### src/rtl/trigger_capture_fifo.sv
// trigger_capture_fifo: serial trigger-ID decoder with timestamped event FIFO and diagnostic counters
module trigger_capture_fifo #(
  parameter int ID_WIDTH    = 16,
  parameter int CYCLE_WIDTH = 64,
  parameter int FIFO_DEPTH  = 8,
  parameter bit MSB_FIRST   = 1'b1,
  parameter int TIMEOUT     = 1024,
  parameter int CNT_WIDTH   = 16
) (
  input  logic                               sampling_clk,
  input  logic                               reset_n,
  input  logic                               trig_in_rising,
  input  logic                               trig_id_sync,
  input  logic                               clk_in_falling,
  input  logic [CYCLE_WIDTH-1:0]             cycle,
  input  logic                               clear_counters,
  output logic                               out_valid,
  input  logic                               out_ready,
  output logic [ID_WIDTH-1:0]                out_id,
  output logic [CYCLE_WIDTH-1:0]             out_cycle,
  output logic [$clog2(FIFO_DEPTH+1)-1:0]    fifo_level,
  output logic                               interrupt,
  output logic                               busy,
  output logic                               overflow,
  output logic [CNT_WIDTH-1:0]               drop_count,
  output logic [CNT_WIDTH-1:0]               veto_count,
  output logic [CNT_WIDTH-1:0]               timeout_count
);
  localparam int LW = $clog2(FIFO_DEPTH+1);
  localparam int PW = $clog2(FIFO_DEPTH);
  localparam int BW = $clog2(ID_WIDTH+1);
  localparam int TW = $clog2(TIMEOUT+1);

  typedef enum logic {IDLE, CAPTURE} state_t;

  state_t                 state_q, state_d;
  logic [ID_WIDTH-1:0]    shift_q, shift_d;
  logic [BW-1:0]          bits_q, bits_d;
  logic [TW-1:0]          tmo_q, tmo_d;
  logic [CYCLE_WIDTH-1:0] ts_q, ts_d;
  logic                   push_q, push_d;
  logic                   veto_inc, tmo_inc;

  logic [ID_WIDTH-1:0]    id_mem [FIFO_DEPTH];
  logic [CYCLE_WIDTH-1:0] cyc_mem [FIFO_DEPTH];
  logic [PW-1:0]          wr_q, rd_q;
  logic [LW-1:0]          level_q;
  logic                   full, pop, push_ok, drop;
  logic                   interrupt_q, overflow_q;
  logic [CNT_WIDTH-1:0]   drop_q, veto_q, tmo_cnt_q;

  function automatic logic [CNT_WIDTH-1:0] bump(input logic [CNT_WIDTH-1:0] c, input logic inc);
    return (inc && c != '1) ? c + CNT_WIDTH'(1) : c;
  endfunction

  // Capture state and shift/timestamp registers
  always_ff @(posedge sampling_clk or negedge reset_n)
    if (!reset_n) begin
      state_q <= IDLE;
      shift_q <= '0;
      bits_q  <= '0;
      tmo_q   <= '0;
      ts_q    <= '0;
      push_q  <= 1'b0;
    end else begin
      state_q <= state_d;
      shift_q <= shift_d;
      bits_q  <= bits_d;
      tmo_q   <= tmo_d;
      ts_q    <= ts_d;
      push_q  <= push_d;
    end

  // Next-state: start on a trigger, shift bits on clk_in falling edges, abort on stall
  always_comb begin
    state_d  = state_q;
    shift_d  = shift_q;
    bits_d   = bits_q;
    tmo_d    = tmo_q;
    ts_d     = ts_q;
    push_d   = 1'b0;
    veto_inc = 1'b0;
    tmo_inc  = 1'b0;
    if (state_q == IDLE) begin
      if (trig_in_rising) begin
        state_d = CAPTURE;
        shift_d = '0;
        bits_d  = '0;
        tmo_d   = '0;
        ts_d    = cycle;
      end
    end else begin
      veto_inc = trig_in_rising;
      if (clk_in_falling) begin
        shift_d = MSB_FIRST ? {shift_q[ID_WIDTH-2:0], trig_id_sync} : {trig_id_sync, shift_q[ID_WIDTH-1:1]};
        bits_d  = bits_q + BW'(1);
        tmo_d   = '0;
        if (bits_q == BW'(ID_WIDTH-1)) begin
          state_d = IDLE;
          push_d  = 1'b1;
        end
      end else begin
        tmo_d = tmo_q + TW'(1);
        if (tmo_q == TW'(TIMEOUT-1)) begin
          state_d = IDLE;
          tmo_inc = 1'b1;
        end
      end
    end
  end

  // The assembled ID and timestamp stay put in IDLE, so the push one cycle later reads them directly
  assign full    = level_q == LW'(FIFO_DEPTH);
  assign pop     = out_valid & out_ready;
  assign push_ok = push_q & (~full | pop);
  assign drop    = push_q & ~push_ok;

  // Event storage; no reset needed since the head is masked while empty
  always_ff @(posedge sampling_clk)
    if (push_ok) begin
      id_mem[wr_q]  <= shift_q;
      cyc_mem[wr_q] <= ts_q;
    end

  // FIFO pointers, occupancy and push interrupt
  always_ff @(posedge sampling_clk or negedge reset_n)
    if (!reset_n) begin
      wr_q        <= '0;
      rd_q        <= '0;
      level_q     <= '0;
      interrupt_q <= 1'b0;
    end else begin
      wr_q        <= wr_q + PW'(push_ok);
      rd_q        <= rd_q + PW'(pop);
      level_q     <= level_q + LW'(push_ok) - LW'(pop);
      interrupt_q <= push_ok;
    end

  // Saturating diagnostics; clear wins over a same-cycle increment
  always_ff @(posedge sampling_clk or negedge reset_n)
    if (!reset_n) begin
      drop_q     <= '0;
      veto_q     <= '0;
      tmo_cnt_q  <= '0;
      overflow_q <= 1'b0;
    end else begin
      drop_q     <= clear_counters ? '0 : bump(drop_q, drop);
      veto_q     <= clear_counters ? '0 : bump(veto_q, veto_inc);
      tmo_cnt_q  <= clear_counters ? '0 : bump(tmo_cnt_q, tmo_inc);
      overflow_q <= clear_counters ? 1'b0 : (overflow_q | drop);
    end

  assign out_valid     = level_q != '0;
  assign out_id        = out_valid ? id_mem[rd_q] : '0;
  assign out_cycle     = out_valid ? cyc_mem[rd_q] : '0;
  assign fifo_level    = level_q;
  assign interrupt     = interrupt_q;
  assign busy          = state_q == CAPTURE;
  assign overflow      = overflow_q;
  assign drop_count    = drop_q;
  assign veto_count    = veto_q;
  assign timeout_count = tmo_cnt_q;
endmodule

### config.mk
export PLATFORM = asap7
export DESIGN_NAME = trigger_capture_fifo
export DESIGN_NICKNAME = d
export VERILOG_FILES = /design/src/rtl/trigger_capture_fifo.sv
export SDC_FILE = /design/constraint.sdc
export NUM_CORES = 1
export LEC_CHECK = 0
export BUFFER_PORTS_ARGS = -buffer_cell BUFx2_ASAP7_75t_R
export CAP_MARGIN = 40
export CORE_MARGIN = 1
export CORE_UTILIZATION = 55
export CORNER = BC
export DETAILED_ROUTE_END_ITERATION = 10
export MAX_ROUTING_LAYER = M5
export PLACE_DENSITY = 0.75
export SYNTH_ARGS = -nofsm -noshare
export SYNTH_HDL_FRONTEND = slang
export SYNTH_SLANG_ARGS = --single-unit
### constraint.sdc
# times in ps, capacitances in fF
create_clock -name sampling_clk -period 246 [get_ports sampling_clk]
set_input_delay 36.9 -clock sampling_clk [delete_from_list [all_inputs] [get_ports sampling_clk]]
set_output_delay 36.9 -clock sampling_clk [all_outputs]
set_load 5 [all_outputs]
## Yosys cells after proc, flatten, opt, wreduce, memory -nomap -nowiden

Memory sizes are Yosys's and may differ from the RTL's.
Index checks and enable logic that the tools add are counted.
Widths: inputs -> output; s select.

| storage, ports and cells | value |
|---|---|
| input bits | 71 |
| flip-flop bits (word level) | 158 |
| memory bits (writable) | 640 |
| memories kept | 2 |
| word-level logic and storage cells | 82 |

| cells by class | value |
|---|---|
| add/subtract/negate cells | 9 |
| reductions and logical operators | 10 |
| eq/ne operators | 7 |
| mux-type cells | 32 |
| bitwise gates (word level) | 8 |

Memory list:

| name | depth | width | read ports | clocked after Yosys merged registers in | wr ports | RTL line | source |
|---|---|---|---|---|---|---|---|
| cyc_mem | 8 | 64 | 1 | 0 | 1 | 45 | `logic [CYCLE_WIDTH-1:0] cyc_mem [FIFO_DEPTH];` |
| id_mem | 8 | 16 | 1 | 0 | 1 | 44 | `logic [ID_WIDTH-1:0] id_mem [FIFO_DEPTH];` |

Operator list:

| operator | number |
|---|---|
| $mux 16 | 10 |
| $mux 64 | 1 |
| $add 16x1->16 const B | 3 |
| $ne 16x16->1 const B | 3 |
| $mux 11 | 3 |
| $mux 1 | 15 |
| $mux 5 | 3 |
| $add 11x1->11 const B | 1 |
| $eq 11x10->1 const B | 1 |
| $reduce_bool 2->1 | 4 |
| $add 3x1->3 | 2 |
| $add 5x1->5 const B | 1 |
| $eq 5x4->1 const B | 1 |
| $add 4x1->4 | 1 |
| $eq 4x4->1 const B | 1 |
| $reduce_and 2->1 | 2 |
| $reduce_bool 4->1 | 1 |
| $sub 4x1->4 | 1 |
| $and 1x1->1 | 3 |
| $logic_and 1x1->1 | 3 |
| $not 1->1 | 3 |
| $ne 2x2->1 const B | 1 |
| $or 1x1->1 | 2 |

## Logic depth before layout (Yosys ltp)

Gate-level depths: netlist (run 1).

| logic depth | value |
|---|---|
| depth in word-level cells | 9 |
| mapped depth | 9 |

## Least setup slack after synthesis (run 1)

No wires, ideal clock.

| path | value |
|---|---|
| path kind | reg-to-output |
| start point | register rd_q[0] |
| end point | output out_cycle[0] |
| cell stages (with the launch flop) | 9 |
| setup slack | 8.9 ps |
| data required time | 209.1 ps |
| arrival | 200.2 ps |
| cells stage by stage | DFFASRHQNx1 BUFx2 BUFx2 BUFx2 BUFx2 NAND2x1 OA211x2 OR3x1 AND3x1 |

| on the way | value |
|---|---|
| longest elaborated chain between the ends | 2 |

RTL lines:

| element | RTL line | source |
|---|---|---|
| start, declared | 46 | `logic [PW-1:0] wr_q, rd_q;` |
| start signal, assigned | 134 | `rd_q <= rd_q + PW'(pop);` |
| $mem_v2 8x64 | - |  |
| $mux 64 | 155 | `assign out_cycle = out_valid ? cyc_mem[rd_q] : '0;` |
| end, declared | 20 | `output logic [CYCLE_WIDTH-1:0] out_cycle,` |

No other way between the ends.

## Worst setup path in the final report (run 1)

| path | value |
|---|---|
| start point | register rd_q[0] |
| end point | output out_cycle[58] |

Same word-level chain as after synthesis.

==> results_dict.tcl, run 1 <==
set metrics [dict create \
    outcome "complete, but fails checks" \
    violations "setup timing" \
    min_path_cells 5 \
    multi_input_area_um2 260 \
    finalSetupViolations 81 \
    numPortBuffers 206 \
    design_area_um2 624 \
    dp.cells 4655 \
    dieWidth_um 33.7 \
    yosysUniqueCellTypes 38 \
    regToRegSetupSlack_ps 4 \
    start_util_pct 55.3 \
    wl_per_cell_um 2.46 \
    ant_nets 0 \
    core_um2 1000 \
    seqCellArea_um2 247 \
    holdWs_ps 4.66 \
    via_per_inst 7.82 \
    syn_avg_cell_area_um2 0.131 \
    hold_path_class "in2reg" \
    grt_start_max_net_pins 68 \
    worst-slew-pin-transition_ps 100 \
    diodes 0 \
    chipHeight_um 33.7 \
    crit_type "reg2out" \
    cp-start-kind "register" \
    fmax_mhz 2990 \
    fin_util_pct 62.3 \
    hold_violations 0 \
    grt_pass1_vias 34889 \
    cp.required_ps 209 \
    syn2layout_area_growth_pct 12.5 \
    drive_above_1_share_pct 32.0 \
    cts_root_buf "BUFx8" \
    seq_area_frac_synth_pct 44.5 \
    fin_skew_ps 8.47 \
    relSlewSlack_pct 68.7 \
    cts_buffers 42 \
    crit_arrival_ps 298 \
    period_minus_slack_ps 335 \
    p_per_area_nw_per_um2 38500 \
    mostFrequentLayoutCells "640 x DFFHQNx1, 493 x NAND2x1, 476 x AOI21x1" \
    grt_use_total_pct 16.4 \
    dp_slack_ps 0.320 \
    fillerInstances 5027 \
    peakVddDrop_uv 15700 \
    clockBufferDepth 3 \
    synth_compound_area_share_pct 22.9 \
    finalWirelength_um 12300 \
    reg2reg_depth 6 \
    netlist_instances 4223 \
    synth-xor-area-share_pct 0.671 \
    dr.first_iter.drc_count 892 \
    cp-end-kind "primary output" \
    postPlaceCellArea_um2 578 \
    place.gp.congestion 0.604 \
    clkSlewWorstSetupHoldPaths_ps 19 \
    syn_area_um2 554 \
    max_cap_violations 0 \
    final_max_slew_viol_count 0 \
    cts.sinks 798 \
    p_leak_nw 420 \
    rsz0062_at_grt "true" \
    overflow 0 \
    synthAdderAreaFrac_pct 0.0368 \
    htree_levels 2 \
    crit_fanout 22 \
    place_hpwl_um 7860 \
    final_nets 4744 \
    synth-seq-cells 798 \
    stdcell_count 4999 \
    grt_pass1_wl_um 18900 \
    dieArea_um2 1140 \
    rows 117 \
    synth_comb_area_leader "simple AND/OR/NAND/NOR gates" \
    setup_ws_ps -88.9 \
    synth_warnings 1 \
    drc 0 \
    timing.final.crit_share_pct 136 \
    drt_pre_antenna_iters 5 \
    final_common_cell "DFFHQNx1" \
    clk_latency_ps 79 \
    cts_tree "done" \
    synthSimpleGateAreaFrac_pct 23.1 \
    ios 207 \
    num_vias 39103 \
]
==> per-stage QoR <==
step                TNS, ps  power, mW
floorplan                 0       17.6
global placement          0       19.2
detailed placement        0       19.3
CTS                   -6390       23.5
global route          -7097       24.7
finish                -6280       24.0
==> timing repair <==
item | CTS | global route
endpoints found under the hold margin | 109 | 0
setup buffers | 2 | 18
resized for setup | 69 | 97
endpoints found under the setup margin | 82 | 81
cloned | 3 | 13
hold buffers | 231 | 0
pin swaps | 20 | 16
==> final cells by class <==
class | instances | share of cell area, %
multi-input combinational | 2602 | 41.8
sequential | 798 | 39.5
timing repair buffer | 671 | 10.5
inverter | 399 | 2.81
clock buffer | 69 | 2.80
tap | 293 | 1.37
tie | 158 | 1.11
clock inverter | 9 | 0.154
==> per-layer routing <==
metal	GRT usage, %	part of all wire [%]	wire length (um)
M3	26.1	50	6090
M6	-	0	0
M7	-	0	0
M4	1.95	10	1240
M5	1.66	1.6	197
M2	31.4	39	4760
==> where the power goes <==
group	internal [mW]	switching, mW	total, mW
combinational	5.45	5.28	10.7
clock	1.99	1.77	3.75
sequential	7.74	1.78	9.53
total	15.2	8.83	24.0
==> path summary, 6_finish.rpt <==
| path | from | end |
|---|---|---|
| worst min register to register | id_mem[7][12] | id_mem[7][12] |
| worst max-delay path | rd_q[0] | out_cycle[58] |
| worst min-delay path | cycle[46] | ts_q[46] |
| min in group asynchronous | reset_n | ts_q[23] |
| worst max register to register | fifo_level[1] | cyc_mem[5][43] |
| max in group asynchronous | reset_n | tmo_q[1] |
==> sequential cells by signal (all words and copies together), names as in the netlist <==
| register | cells |
|---|---|
| bits_q | 5 |
| busy | 1 |
| cyc_mem | 512 |
| drop_count | 16 |
| fifo_level | 4 |
| id_mem | 128 |
| interrupt | 1 |
| overflow | 1 |
| push_q | 1 |
| rd_q | 3 |
| shift_q | 16 |
| timeout_count | 16 |
| tmo_q | 11 |
| ts_q | 64 |
| veto_count | 16 |
| wr_q | 3 |
==> synthesized netlist by cell type <==
library cell / count / share of area [%]
AO21x1: 99 / 1.6
AOI211x1: 1 / 0.032
OR2x2: 9 / 0.14
AND4x2: 1 / 0.021
XOR2x2: 2 / 0.058
DFFHQNx1: 640 / 34
FAx1: 1 / 0.037
BUFx2: 412 / 5.4
BUFx3: 10 / 0.16
OAI22x1: 1 / 0.026
OAI21x1: 39 / 0.82
AND3x2: 1 / 0.018
OA211x2: 332 / 7.0
INVx1: 399 / 3.1
OR3x4: 2 / 0.047
AO22x1: 2 / 0.047
OA21x2: 181 / 3.3
OR4x2: 1 / 0.021
OR3x1: 194 / 3.1
BUFx6f: 1 / 0.026
NOR3x1: 8 / 0.23
OR5x1: 16 / 0.34
AOI21x1: 476 / 10
NOR2x1: 73 / 1.2
AND4x1: 10 / 0.18
OR4x1: 14 / 0.26
XNOR2x1: 2 / 0.063
NAND2x1: 501 / 7.9
AO32x1: 1 / 0.021
AND3x1: 426 / 6.7
NAND3x1: 3 / 0.087
DFFASRHQNx1: 158 / 11
OA31x2: 1 / 0.039
AND2x2: 183 / 2.9
AO31x2: 1 / 0.042
XNOR2x2: 19 / 0.55
AND5x1: 2 / 0.042
TIEHIx1: 1 / 0.0079
==> worst max-delay path, cell delays in order, from the launching register on <==
cell and delay (ps):
DFFASRHQNx1 46, BUFx6f 20, BUFx12f 18, BUFx12f 24, NAND2x1 6, OA211x2 26, OR3x1 20, AND3x1 15
BUFx3 18
==> cell families after synthesis <==
logic type | after synthesis
AOI/OAI and AO/OA | 1134
xor gates and xnor gates | 23
adders and majority gates | 1
buffers and inverters | 822
DFF | 798
other | 1
and+or+nand+nor | 1444
Power figures use the tool's default switching activity.
==> run 2, diff against run 1 <==
--- a/config.mk
+++ b/config.mk
@@ -8,11 +8,11 @@
 export BUFFER_PORTS_ARGS = -buffer_cell BUFx2_ASAP7_75t_R
 export CAP_MARGIN = 40
 export CORE_MARGIN = 1
-export CORE_UTILIZATION = 55
+export CORE_UTILIZATION = 50
 export CORNER = BC
 export DETAILED_ROUTE_END_ITERATION = 10
 export MAX_ROUTING_LAYER = M5
-export PLACE_DENSITY = 0.75
+export PLACE_DENSITY = 0.69
 export SYNTH_ARGS = -nofsm -noshare
 export SYNTH_HDL_FRONTEND = slang
 export SYNTH_SLANG_ARGS = --single-unit
==> results_dict.tcl, run 2 (synthesis results as in run 1) <==
set metrics [dict create \
    grt_start_max_net_pins 62 \
    setup_ws_ps -87.2 \
    cp-start-kind "register" \
    rsz0062_at_grt "true" \
    design_area_um2 633 \
    finalSetupViolations 81 \
    wl_per_cell_um 2.57 \
    dr.first_iter.drc_count 1006 \
    min_to "ts_q[0]" \
    cts_tree "done" \
    worst-slew-pin-transition_ps 113 \
    fin_skew_ps 9.27 \
    rr_startpoint "fifo_level[2]" \
    htree_levels 2 \
    largest_reg_flops 512 \
    r2r_end "cyc_mem[3][8]" \
    chipHeight_um 35.3 \
    crit_type "reg2out" \
    fmax_mhz 3000 \
    violations "setup timing" \
    dieArea_um2 1250 \
    grt_pass1_vias 35097 \
    p_leak_nw 429 \
    postPlaceCellArea_um2 578 \
    cts_root_buf "BUFx8" \
    finalWirelength_um 13000 \
    top_regs "cyc_mem x512, id_mem x128, ts_q x64" \
    drt_pre_antenna_iters 4 \
    max_cap_violations 0 \
    via_per_inst 7.79 \
    cts.sinks 798 \
    crit_fanout 48 \
    mostFrequentLayoutCells "640 x DFFHQNx1, 479 x NAND2x1, 476 x AOI21x1" \
    core_um2 1100 \
    cp-end-kind "primary output" \
    final_common_cell "DFFHQNx1" \
    drc 0 \
    clkSlewWorstSetupHoldPaths_ps 14 \
    p_per_area_nw_per_um2 38900 \
    relSlewSlack_pct 64.6 \
    hold_violations 0 \
    grt_pass1_wl_um 19300 \
    clk_latency_ps 79 \
    outcome "complete, but fails checks" \
    drive_above_1_share_pct 32.8 \
    rows 123 \
    regMostFlops "cyc_mem" \
    start_util_pct 50.2 \
    place_hpwl_um 7750 \
    overflow 0 \
    ant_nets 0 \
    final_nets 4778 \
    crit_arrival_ps 296 \
    place.gp.congestion 0.600 \
    syn2layout_area_growth_pct 14.2 \
    hold_path_class "in2reg" \
    final_max_slew_viol_count 0 \
    regToRegSetupSlack_ps 0.3 \
    period_minus_slack_ps 333 \
    stdcell_count 5048 \
    seqCellArea_um2 247 \
    numPortBuffers 206 \
    ios 207 \
    reg2reg_depth 8 \
    multi_input_area_um2 261 \
    dieWidth_um 35.3 \
    cts_buffers 43 \
    fillerInstances 5625 \
    timing.final.crit_share_pct 135 \
    dp.cells 4651 \
    power.total_mw 24.6 \
    diodes 0 \
    clockBufferDepth 3 \
    num_vias 39331 \
    cp.required_ps 209 \
    min_path_cells 5 \
    peakVddDrop_uv 13800 \
    worstHoldStart "cycle[0]" \
    grt_use_total_pct 15.7 \
]
[run 2: cell count changes in the layout (fill, tap and decap cells not counted), sizes merged]
cell     before  now
INV         407  408
CKINVDC       1    0
BUF         740  774
[run 2: layer usage]
metal | share of wire, % | routed length (um) | vias to the layer above | global-route usage [%]
M7 | 0 | 0 | - | -
M6 | 0 | 0 | 0 | -
M3 | 49 | 6330 | 2150 | 24.8
M2 | 40 | 5150 | 22087 | 30.2
M1 | - | - | 14894 | -
M4 | 9.7 | 1260 | 200 | 2.09
M5 | 1.7 | 221 | 0 | 1.68
[run 2: critical path, cell delays in order, from the launching register on]
cell and delay, ps:
DFFASRHQNx1 46, BUFx3 17, INVx3 14, BUFx12f 20, OA211x2 44, OR3x1 22
AND3x1 13, BUFx2 19
[run 2: final cells by class]
cell class              count  share of cell area (%)
inverters                 399                    2.77
tie cells                 158                    1.09
well taps                 308                    1.42
flip-flops and latches    798                    38.9
repair buffers            704                    11.6
clock buffers              70                    2.75
clock inverters             9                   0.122
multi-input cells        2602                    41.3
[run 2: worst max path at each step]
stage | endpoint | start | depth (start not counted)
2_1_floorplan | out_cycle[0] | rd_q[0] | 8
3_3_place_gp | out_id[14] | rd_q[1] | 6
3_5_place_dp | out_id[9] | rd_q[0] | 7
4_1_cts | out_id[3] | rd_q[0] | 8
5_1_grt | out_cycle[13] | rd_q[0] | 9
6_report | out_cycle[57] | rd_q[1] | 7
[run 2: power by group]
part	internal [mW]	switching [mW]	total (mW)
combinational	5.89	5.43	11.3
sequential	7.75	1.81	9.55
clock	1.98	1.77	3.75
[run 2: what timing repair did]
item | in CTS | in global routing
gates resized for setup | 168 | 89
endpoints found under the setup margin | 82 | 102
setup buffers | 13 | 15
pin swaps | 137 | 143
hold buffers | 248 | 1
gates cloned | 23 | 20
hold endpoints to repair | 108 | 1
[run 2: metrics by stage]
stage          hold WS (ps)  util, %  setup slack (ps)  TNS [ps]
2_1_floorplan          20.0        -              8.87         0
3_3_place_gp           35.9     52.3              2.49         0
3_5_place_dp           36.2     52.3              2.78         0
4_1_cts             0.00184     56.5             -85.1     -6324
5_1_grt               0.567     57.3             -93.6     -6992
6_report               5.45     57.3             -87.2     -6137
==> run 3, diff against run 2 <==
--- a/config.mk
+++ b/config.mk
@@ -13,6 +13,7 @@
 export DETAILED_ROUTE_END_ITERATION = 10
 export MAX_ROUTING_LAYER = M5
 export PLACE_DENSITY = 0.69
+export SKIP_LAST_GASP = 1
 export SYNTH_ARGS = -nofsm -noshare
 export SYNTH_HDL_FRONTEND = slang
 export SYNTH_SLANG_ARGS = --single-unit
==> results_dict.tcl, run 3 (synthesis results as in run 1) <==
set metrics [dict create \
    outcome "complete, but fails checks" \
    violations "setup timing" \
    num_vias 39645 \
    place.gp.congestion 0.600 \
    ios 207 \
    grt_pass1_wl_um 19300 \
    numPortBuffers 206 \
    grt_use_total_pct 15.7 \
    rows 123 \
    finalWirelength_um 13000 \
    p_leak_nw 429 \
    wl_per_cell_um 2.57 \
    max_cap_violations 0 \
    htree_levels 2 \
    clockBufferDepth 3 \
    dieArea_um2 1250 \
    crit_arrival_ps 307 \
    dr.first_iter.drc_count 996 \
    dp.cells 4651 \
    place_hpwl_um 7750 \
    rsz0062_at_grt "true" \
    peakVddDrop_uv 13900 \
    drive_above_1_share_pct 32.8 \
    drc 0 \
    crit_fanout 48 \
    stdcell_count 5056 \
    chipHeight_um 35.3 \
    dp_slack_ps 2.78 \
    setup_ws_ps -98.1 \
    cts.sinks 798 \
    top_regs "cyc_mem x512, id_mem x128, ts_q x64" \
    dieWidth_um 35.3 \
    finalSetupViolations 107 \
    mostFrequentLayoutCells "640 x DFFHQNx1, 487 x NAND2x1, 476 x AOI21x1" \
    cp-start-kind "register" \
    cts_tree "done" \
    p_per_area_nw_per_um2 39000 \
    cp-end-kind "primary output" \
    clkSlewWorstSetupHoldPaths_ps 16 \
    grt_start_max_net_pins 62 \
    final_max_slew_viol_count 0 \
    cp.required_ps 209 \
    grt_pass1_vias 35088 \
    timing.final.crit_share_pct 140 \
    regMostFlops "cyc_mem" \
    worst-slew-pin-transition_ps 122 \
    diodes 0 \
    fin_skew_ps 8.41 \
    via_per_inst 7.84 \
    hold_violations 0 \
    final_common_cell "DFFHQNx1" \
    relSlewSlack_pct 61.7 \
    final_nets 4786 \
    fmax_mhz 2910 \
    period_minus_slack_ps 344 \
    hold_path_class "in2reg" \
    start_util_pct 50.2 \
    ant_nets 0 \
    overflow 0 \
    crit_type "reg2out" \
    clk_latency_ps 78 \
    largest_reg_flops 512 \
    core_um2 1100 \
    drt_pre_antenna_iters 5 \
    syn2layout_area_growth_pct 14.3 \
    cts_buffers 43 \
    cts_root_buf "BUFx8" \
]
-- run 3: final cells by class --
class / instances / area (um^2)
Tap cell: 308 / 8.98
Timing Repair Buffer: 712 / 74.8
Fill cell: 5617 / 471
Sequential cell: 798 / 247
Tie cell: 158 / 6.91
Multi-Input combinational cell: 2602 / 261
Inverter: 399 / 17.5
Clock inverter: 9 / 0.773
Clock buffer: 70 / 17.4
-- run 3: path summary, 6_finish.rpt --
kind	startpoint	slack, ps	end	cells past startpoint
min in group asynchronous	reset_n	14	ts_q[14]	4
hold reg to reg	cyc_mem[1][56]	36	cyc_mem[1][56]	1
hold / removal	cycle[59]	5	ts_q[59]	5
setup reg to reg	fifo_level[2]	-13	cyc_mem[7][40]	9
max in group asynchronous	reset_n	189	veto_count[12]	4
setup / recovery	rd_q[1]	-98	out_cycle[56]	7
-- run 3: per-stage QoR --
step	setup TNS [ps]	util [%]	hold WS (ps)	instance area [um^2]	power, mW
2_1_floorplan	0	-	20.0	561	17.6
6_report	-6532	57.4	5.22	634	24.7
3_5_place_dp	0	52.3	36.2	578	19.3
3_3_place_gp	0	52.3	35.9	578	19.2
5_1_grt	-7257	57.4	0.698	634	25.3
4_1_cts	-6355	56.5	0.00184	624	24.0
-- run 3: worst max-delay path, cell delays in order, from the launching register on --
cell         delay (ps)
DFFASRHQNx1          49
BUFx3                18
INVx3                13
BUFx6f               24
OA211x2              47
OR3x1                21
AND3x1               15
BUFx3                17
-- run 3: timing repair --
item | in CTS | in global routing
pin swaps | 137 | 48
hold buffers | 248 | 1
gates cloned | 23 | 22
resized for setup | 154 | 97
hold endpoints to repair | 108 | 1
setup buffers | 13 | 21
endpoints found under the setup margin | 82 | 102
-- run 3: layer usage --
metal	up-vias	routed length [um]	share of wire [%]	GRT usage, %
M5	0	221	1.7	1.68
M6	0	0	0	-
M4	205	1280	9.8	2.09
M1	14910	-	-	-
M7	-	0	0	-
M2	22297	5160	40	30.1
M3	2233	6350	49	24.8
-- run 3: power breakdown --
group | internal (mW) | switching, mW | total, mW
Sequential | 7.75 | 1.80 | 9.55
Combinational | 5.94 | 5.45 | 11.4
Clock | 1.98 | 1.77 | 3.75
Total | 15.7 | 9.03 | 24.7
